`src/rtl/fetch_if.sv`:
```
// fetch_if: instruction-memory request/acknowledge bus between fetch and memory.
`ifndef ADDR_SIZE
`define ADDR_SIZE 31
`endif
`ifndef INSTR_SIZE
`define INSTR_SIZE 31
`endif
`ifndef EX_WIDTH
`define EX_WIDTH 3
`endif
`ifndef EX_INSTR_MISALIGNED
`define EX_INSTR_MISALIGNED 4'd0
`endif
`ifndef EX_INSTR_ACCESS_FAULT
`define EX_INSTR_ACCESS_FAULT 4'd1
`endif
interface fetch_if;
  logic imem_req;
  logic [`ADDR_SIZE:0] imem_addr;
  logic imem_ack;
  logic [`INSTR_SIZE:0] imem_rdata;
  logic imem_err;
  modport master(output imem_req, imem_addr, input imem_ack, imem_rdata, imem_err);
  modport slave(input imem_req, imem_addr, output imem_ack, imem_rdata, imem_err);
endinterface

```
`src/rtl/fetch.sv`:
```
// fetch: PC owner, issues instruction-memory reads and presents one registered bundle per cycle to decode.
`ifndef ADDR_SIZE
`define ADDR_SIZE 31
`endif
`ifndef INSTR_SIZE
`define INSTR_SIZE 31
`endif
`ifndef EX_WIDTH
`define EX_WIDTH 3
`endif
`ifndef EX_INSTR_MISALIGNED
`define EX_INSTR_MISALIGNED 4'd0
`endif
`ifndef EX_INSTR_ACCESS_FAULT
`define EX_INSTR_ACCESS_FAULT 4'd1
`endif
module fetch #(
  parameter logic [`ADDR_SIZE:0] RESET_PC = 32'h0000_0000
) (
  input  logic                  clk,
  input  logic                  reset,
  fetch_if.master               imem,
  output logic [`ADDR_SIZE:0]   PC_out,
  output logic [`INSTR_SIZE:0]  instr_out,
  output logic [`EX_WIDTH:0]    exception_out,
  output logic                  exception_out_valid,
  output logic                  pipeline_out_valid,
  input  logic                  stall,
  input  logic                  redirect_valid,
  input  logic [`ADDR_SIZE:0]   redirect_pc
);
  localparam logic [`INSTR_SIZE:0] NOP = 32'h0000_0013;
  typedef enum logic [1:0] {FETCH, HOLD, DRAIN, WAIT} state_t;
  state_t state, state_n;
  logic [`ADDR_SIZE:0] pc, pc_n, drain_addr, drain_n, po_n;
  logic [`INSTR_SIZE:0] buf_instr, bi_n, io_n;
  logic [`EX_WIDTH:0] eo_n;
  logic buf_err, be_n, ev_n, vo_n;
  logic misal, req, ack, fault, exc, take;
  assign misal = pc[1:0] != 2'b00;
  assign req = reset & ((state == FETCH & !misal) | state == DRAIN);
  assign imem.imem_req = req;
  assign imem.imem_addr = state == DRAIN ? drain_addr : pc;
  assign ack = req & imem.imem_ack;
  assign fault = state == HOLD ? buf_err : imem.imem_err & !misal;
  assign exc = fault | (state == FETCH & misal);
  assign take = !stall & (state == HOLD | (state == FETCH & (ack | misal)));
  // drain_addr keeps the abandoned address on the bus until its response is swallowed
  always_comb begin
    state_n = state;
    pc_n = pc;
    drain_n = drain_addr;
    bi_n = buf_instr;
    be_n = buf_err;
    po_n = PC_out;
    io_n = instr_out;
    eo_n = exception_out;
    ev_n = exception_out_valid;
    vo_n = pipeline_out_valid;
    if (state == DRAIN & ack) state_n = FETCH;
    if (redirect_valid) begin
      pc_n = redirect_pc;
      vo_n = 1'b0;
      ev_n = 1'b0;
      eo_n = '0;
      be_n = 1'b0;
      state_n = req & !imem.imem_ack ? DRAIN : FETCH;
      drain_n = state == DRAIN ? drain_addr : pc;
    end else if (take) begin
      po_n = pc;
      vo_n = 1'b1;
      ev_n = exc;
      io_n = exc ? NOP : state == HOLD ? buf_instr : imem.imem_rdata;
      eo_n = !exc ? '0 : fault ? `EX_INSTR_ACCESS_FAULT : `EX_INSTR_MISALIGNED;
      pc_n = exc ? pc : pc + 32'd4;
      state_n = exc ? WAIT : FETCH;
    end else if (state == FETCH & stall & ack) begin
      bi_n = imem.imem_rdata;
      be_n = imem.imem_err;
      state_n = HOLD;
    end else if (!stall) begin
      vo_n = 1'b0;
      ev_n = 1'b0;
      eo_n = '0;
    end
  end
  always_ff @(posedge clk or negedge reset) begin
    if (!reset) begin
      state <= FETCH;
      pc <= RESET_PC;
      drain_addr <= RESET_PC;
      buf_instr <= '0;
      buf_err <= 1'b0;
      PC_out <= '0;
      instr_out <= '0;
      exception_out <= '0;
      exception_out_valid <= 1'b0;
      pipeline_out_valid <= 1'b0;
    end else begin
      state <= state_n;
      pc <= pc_n;
      drain_addr <= drain_n;
      buf_instr <= bi_n;
      buf_err <= be_n;
      PC_out <= po_n;
      instr_out <= io_n;
      exception_out <= eo_n;
      exception_out_valid <= ev_n;
      pipeline_out_valid <= vo_n;
    end
  end
endmodule

```
`src/flat_wrapper.sv`:
```
// flat-port wrapper written by rule: the top's interface ports become plain ports
module fetch_flat 
#(
  parameter logic [`ADDR_SIZE:0] RESET_PC = 32'h0000_0000
)
  (clk, reset, PC_out, instr_out, exception_out, exception_out_valid, pipeline_out_valid, stall, redirect_valid, redirect_pc, imem_imem_req, imem_imem_addr, imem_imem_ack, imem_imem_rdata, imem_imem_err);
  fetch_if imem_i ();
  input  logic clk;
  input  logic reset;
  output logic [`ADDR_SIZE:0] PC_out;
  output logic [`INSTR_SIZE:0] instr_out;
  output logic [`EX_WIDTH:0] exception_out;
  output logic exception_out_valid;
  output logic pipeline_out_valid;
  input  logic stall;
  input  logic redirect_valid;
  input  logic [`ADDR_SIZE:0] redirect_pc;
  output wire logic [$bits(imem_i.imem_req)-1:0] imem_imem_req;
  output wire logic [$bits(imem_i.imem_addr)-1:0] imem_imem_addr;
  input wire logic [$bits(imem_i.imem_ack)-1:0] imem_imem_ack;
  input wire logic [$bits(imem_i.imem_rdata)-1:0] imem_imem_rdata;
  input wire logic [$bits(imem_i.imem_err)-1:0] imem_imem_err;
  assign imem_imem_req = imem_i.imem_req;
  assign imem_imem_addr = imem_i.imem_addr;
  assign imem_i.imem_ack = imem_imem_ack;
  assign imem_i.imem_rdata = imem_imem_rdata;
  assign imem_i.imem_err = imem_imem_err;
  fetch #(.RESET_PC(RESET_PC)) u_core (.clk(clk), .reset(reset), .imem(imem_i), .PC_out(PC_out), .instr_out(instr_out), .exception_out(exception_out), .exception_out_valid(exception_out_valid), .pipeline_out_valid(pipeline_out_valid), .stall(stall), .redirect_valid(redirect_valid), .redirect_pc(redirect_pc));
endmodule
```
`config.mk`:
```
export PLATFORM = ihp-sg13g2
export DESIGN_NAME = fetch_flat
export DESIGN_NICKNAME = d
export VERILOG_FILES = /design/src/rtl/fetch_if.sv /design/src/rtl/fetch.sv /design/src/flat_wrapper.sv
export SDC_FILE = /design/constraint.sdc
export NUM_CORES = 1
export LEC_CHECK = 0
export CAP_MARGIN = 20
export CELL_PAD_IN_SITES_DETAIL_PLACEMENT = 2
export CELL_PAD_IN_SITES_GLOBAL_PLACEMENT = 2
export CORE_MARGIN = 20
export CORE_UTILIZATION = 46
export CTS_CLUSTER_SIZE = 6
export DETAILED_ROUTE_END_ITERATION = 12
export DONT_BUFFER_PORTS = 1
export PLACE_DENSITY_LB_ADDON = 0.2
export SYNTH_ARGS = -nofsm -noshare
export SYNTH_HDL_FRONTEND = slang
export SYNTH_SLANG_ARGS = --single-unit
```
`constraint.sdc`:
```
create_clock -name clk -period 2 [get_ports clk]
set_input_delay 0 -clock clk [delete_from_list [all_inputs] [get_ports clk]]
set_output_delay 0 -clock clk [all_outputs]
set_load 0.02 [all_outputs]
```
# Word level (Yosys, flattened, before mapping)

Cells that the tools add are included.

Equality and inequality tests: 6
Multiplexer cells: 28
Add/subtract/negate cells: 1
Reductions and logical operators: 13
Bitwise gates (word level): 17

Operators by type and width:

| cell                                                                     | count |
|---|---|
| 32-bit 2-to-1 mux                                                        | 6 |
| 32-bit by 3-bit adder with 32-bit output (second input constant)         | 1 |
| 4-bit 2-to-1 mux                                                         | 5 |
| 2-bit 2-to-1 mux                                                         | 6 |
| 1-bit bitwise AND                                                        | 11 |
| 1-bit 2-to-1 mux                                                         | 11 |
| 2-bit AND reduction                                                      | 4 |
| 2-bit nonzero test                                                       | 3 |
| 2-bit inequality test (second input constant)                            | 2 |
| 1-bit bitwise OR                                                         | 4 |
| 4-bit nonzero test                                                       | 1 |
| 1-bit logical NOT                                                        | 3 |
| 3-bit by 1-bit inequality test with 1-bit output (second input constant) | 1 |
| 3-bit by 2-bit inequality test with 1-bit output (second input constant) | 1 |
| 3-bit AND reduction                                                      | 1 |
| 2-bit by 1-bit equality test with 1-bit output (second input constant)   | 1 |
| 2-bit equality test (second input constant)                              | 1 |
| 2-bit logical NOT                                                        | 1 |
| 1-bit NOT                                                                | 2 |

Flip-flop bits (word level): 169
Input bits: 70
Output and inout bits: 103

# Logic depth before layout (Yosys ltp)

Word-level depth: 12
Gate-level depth with buffers: 8
Gate-level depth less buffers: 5

# Worst setup path before layout

OpenSTA, ideal clock, no wires.

Kind: reg2reg
From: register u_core.pc[16]
To: register u_core.pc[30]
Setup slack: 0.776 ns
Clock period less this slack: 1.224 ns
Buffers on the path: 1
Stages on the path, launching flop included: 7
Library setup time: 0.119 ns
Arrival time: 1.105 ns
Path through: dfrbpq_1 > buf_16 > nand4_1 > or3_2 > or4_1 > or4_1 > nand3_1

Word-level cells in the longest chain between the ends: 4

RTL lines:

| element                                  | RTL line     | RTL |
|---|---|---|
| start: declaration                       | fetch.sv:35  | `` logic [`ADDR_SIZE:0] pc, pc_n, drain_addr, drain_n, po_n; `` |
| start signal: assignment                 | fetch.sv:101 | `pc <= pc_n;` |
| 32-bit by 3-bit adder with 32-bit output | fetch.sv:75  | `pc_n = exc ? pc : pc + 32'd4;` |
| 32-bit 2-to-1 mux                        | fetch.sv:75  |  |
| 32-bit 2-to-1 mux                        | fetch.sv:69  | `end else if (take) begin` |
| 32-bit 2-to-1 mux                        | fetch.sv:61  | `if (redirect_valid) begin` |

Every way passes these cells. The select of a mux whose other input is x is not followed.
A chain may end at the register's enable or synchronous reset.

# Worst setup path after layout

From: register u_core.pc[9]
To: register u_core.pc[19]

The elaborated chain is that of the path after synthesis.

==> impl_results.md <==
* Full die area at between 40000 and 50000 um2
* Final ANT Viol Nets at 0
* Psw at roughly 2.3 mW
* Dpl hpwl at roughly 22000 um
* Status: finished with violations
* Internal Pwr Total at 8.64 mW
* Share of cells above drive strength 1 at 7.73%
* Initial antenna violation count at 0
* Synthesis-to-layout area growth at 25.1%
* Clock-pin slew on the worst setup and hold paths at 30 ps
* TritonCTS clock tree: built
* Die width at 218 um
* Synth Cell Area at 14600 um2
* Final hold vios at 0
* Logic pwr share at 12.5%
* Vias in the first global route at slightly below 7000
* WL Metal2 at 20900 um
* Crit path arrival time at about 2200 ps
* Tap cells at 0
* FP Rows at 46
* Seq cells post-synth at 166
* GR Overflow Total at 0
* Most frequent cells in the layout: 166 x dfrbpq_1, 149 x mux2_1, 127 x dlygate4sd3_1, 108 x nand2_1, 81 x o21ai_1
* Final setup viols at 0
* Clock H-tree levels at 5
* Setup TNS at 0 ps
* Die Ht at roughly 220 um
* Worst Setup End Kind: register
* Most common cell after layout, fill and taps aside: dfrbpq_1
* Type of origin of the critical path: register
* Final Cell Area at roughly 18000 um2
* Max-slew violations at 0
* Sequential power share at 55.6%
* Layout Skew at 6.24 ps
* Post-synth top flop: dfrbpq_1
* Drc violations at 0
* Worst VDD drop at approximately 0.012 V
* Max Cap Viol at 0
* Failing checks: fanout limit
* Io pins at roughly 170
* Worst min path class: input port to register
* Clock Sinks at around 170
* Max-fanout violation count at 3
* Synth warn at 1
* Leak at 940 nW
* Worst Path Required at 2250 ps
* DRT iter0 DRCs at 256
* CTS buffer count at 49
* Initial core utilization at between 40% and 50%
* N_diodes at 0
* Metal3 wire length at approximately 15000 um
* Largest net degree at the start of global routing at 169
* Synth cell types at 39
* Tmin final at 1930 ps
* Final GP Congestion at 0.540
* Pwr per Cell Area at 599 nW/um2
* First-pass GRT wire length at 54000 um
* Post-DR vias/cell at 6.85
* DP Cell Count at 718
* Core area at 31000 um2
* Drt pass-1 iters at 4
* Mapped Cells at 725
* Tot GR Track Use at 9.86%
* Root buffer cell: buf_8
* Port buffer count at 0
* Sequential-to-total area share from yosys stat at 55.6%
* Slew HR at 83.1%
* Crit share post-route at 96.7%
* Worst Path Class, Setup: register to register
* Slew @ Worst Pin at 423 ps
* Area of the multi-input gates at 5840 um2
* Metal4 routed WL at around 490 um
* Routed len/inst at about 40 um
* Sw Ratio at 21.0%
* Max clock buf depth at 3
* Final Routed Wirelength at about 36000 um
* Final Non-Filler Cells at 918
* Storage element area at between 8000 and 9000 um2
* Filler cell count in the final layout at 1658
* Maximum net fanout on the critical path at 8
* Clk Latency, worst-skew pair at 370 ps
* Placed cell areas at 14400 um2
* Clock Power Share at 31.9%
* Mean post-synth cell area at about 20 um2
* Nets at 984
* Vias at 6289
* Fmax at about 0.52 GHz
[synth_stat cells, drive strengths merged, types with 3 or more instances]
| master | number | area [um2] |
|---|---|---|
| dfrbpq | 166 | 8130 |
| mux2 | 151 | 2740 |
| nand2 | 108 | 784 |
| o21ai | 81 | 735 |
| buf | 57 | 552 |
| nand3 | 34 | 308 |
| nor2b | 26 | 236 |
| or4 | 22 | 321 |
| nor2 | 14 | 102 |
| inv | 10 | 56.2 |
| nor3 | 10 | 112 |
| nand4 | 6 | 65.3 |
| a21oi | 5 | 45.4 |
| a22oi | 5 | 54.2 |
| nand3b | 4 | 50.8 |
| and2 | 3 | 27.2 |
| xnor2 | 3 | 43.5 |
[power by group through the flow]
stage / logic (mW) / registers, mW / clock network, mW
floorplan: 0.909 / 5.94 / 0
global placement: 1.02 / 6.09 / 0
detailed placement: 1.06 / 6.12 / 0
CTS: 1.29 / 6.10 / 3.52
global route: 1.48 / 6.17 / 3.67
finish: 1.37 / 6.09 / 3.49
[worst max-delay path, cell delays in order (launching register included)]
cell	delay [ps]
dfrbpq_1	240
nand4_1	270
nor4_1	230
o21ai_1	90
buf_4	110
buf_1	160
o21ai_1	180
nand3_1	120
dlygate4sd3_1	410
[routing by layer]
metal	share of wire [%]	vias to the layer above	track usage [%]
Metal2	58	3159	26.4
Metal1	-	3049	-
Metal5	0	-	0
Metal4	1.4	0	0.166
Metal3	41	81	14.2
[registers in the layout, summed over array words and instances (netlist names)]
register,flops
u_core.PC_out,32
u_core.buf_instr,32
u_core.drain_addr,32
u_core.instr_out,32
u_core.pc,32
u_core.state,2
u_core.buf_err,1
u_core.exception_out,1
u_core.exception_out_valid,1
u_core.pipeline_out_valid,1
[metrics by stage]
stage | power, mW | worst slack (ps) | util, % | hold slack, ps
after detailed placement | 7.18 | 413 | 46.6 | 109
after CTS | 10.9 | 32.9 | 58.3 | -218
after global placement | 7.11 | 470 | 46.6 | 103
after floorplan | 6.85 | 776 | - | 97.0
final | 10.9 | 65.5 | 59.0 | 54.5
after global routing | 11.3 | -30.0 | 59.0 | 70.7
[layout make-up]
cell class	instances	share of cell area, %
clock inverters	6	0.179
clock buffers	49	8.23
flip-flops and latches	166	44.5
inverters	10	0.308
tie cells	3	0.119
multi-input cells	489	32.0
repair buffers	195	14.7
[timing repair]
action                     4_1_cts  5_1_grt
setup buffers                    0        8
gates resized for setup          0        2
hold buffers                   126        3
setup endpoints to repair        0       17
hold endpoints to repair       300      104
[final timing paths]
kind | from | end | slack, ps | cells past startpoint
setup reg to reg | u_core.pc[9]$_DFFE_PN0P_ | u_core.pc[19]$_DFFE_PN0P_ | 70 | 8
hold / removal | redirect_valid | u_core.buf_instr[16]$_DFFE_PN0P_ | 50 | 3
hold reg to reg | u_core.buf_instr[9]$_DFFE_PN0P_ | u_core.buf_instr[9]$_DFFE_PN0P_ | 320 | 1
max in group asynchronous | reset | u_core.buf_instr[27]$_DFFE_PN0P_ | 1380 | 3
setup / recovery | u_core.pc[9]$_DFFE_PN0P_ | u_core.pc[19]$_DFFE_PN0P_ | 70 | 8
min in group asynchronous | reset | u_core.pc[28]$_DFFE_PN0P_ | 330 | 2
[kinds of logic after synthesis]
logic type / Yosys count / synth area share [%]
mux: 151 / 18.8
other cells: 1 / 0.0497
flops: 166 / 55.6
buf+inv: 69 / 4.36
simple gates: 239 / 14.7
xor+xnor: 5 / 0.497
compound gates: 94 / 5.98
Note: power is estimated with default switching activity, not from simulation.
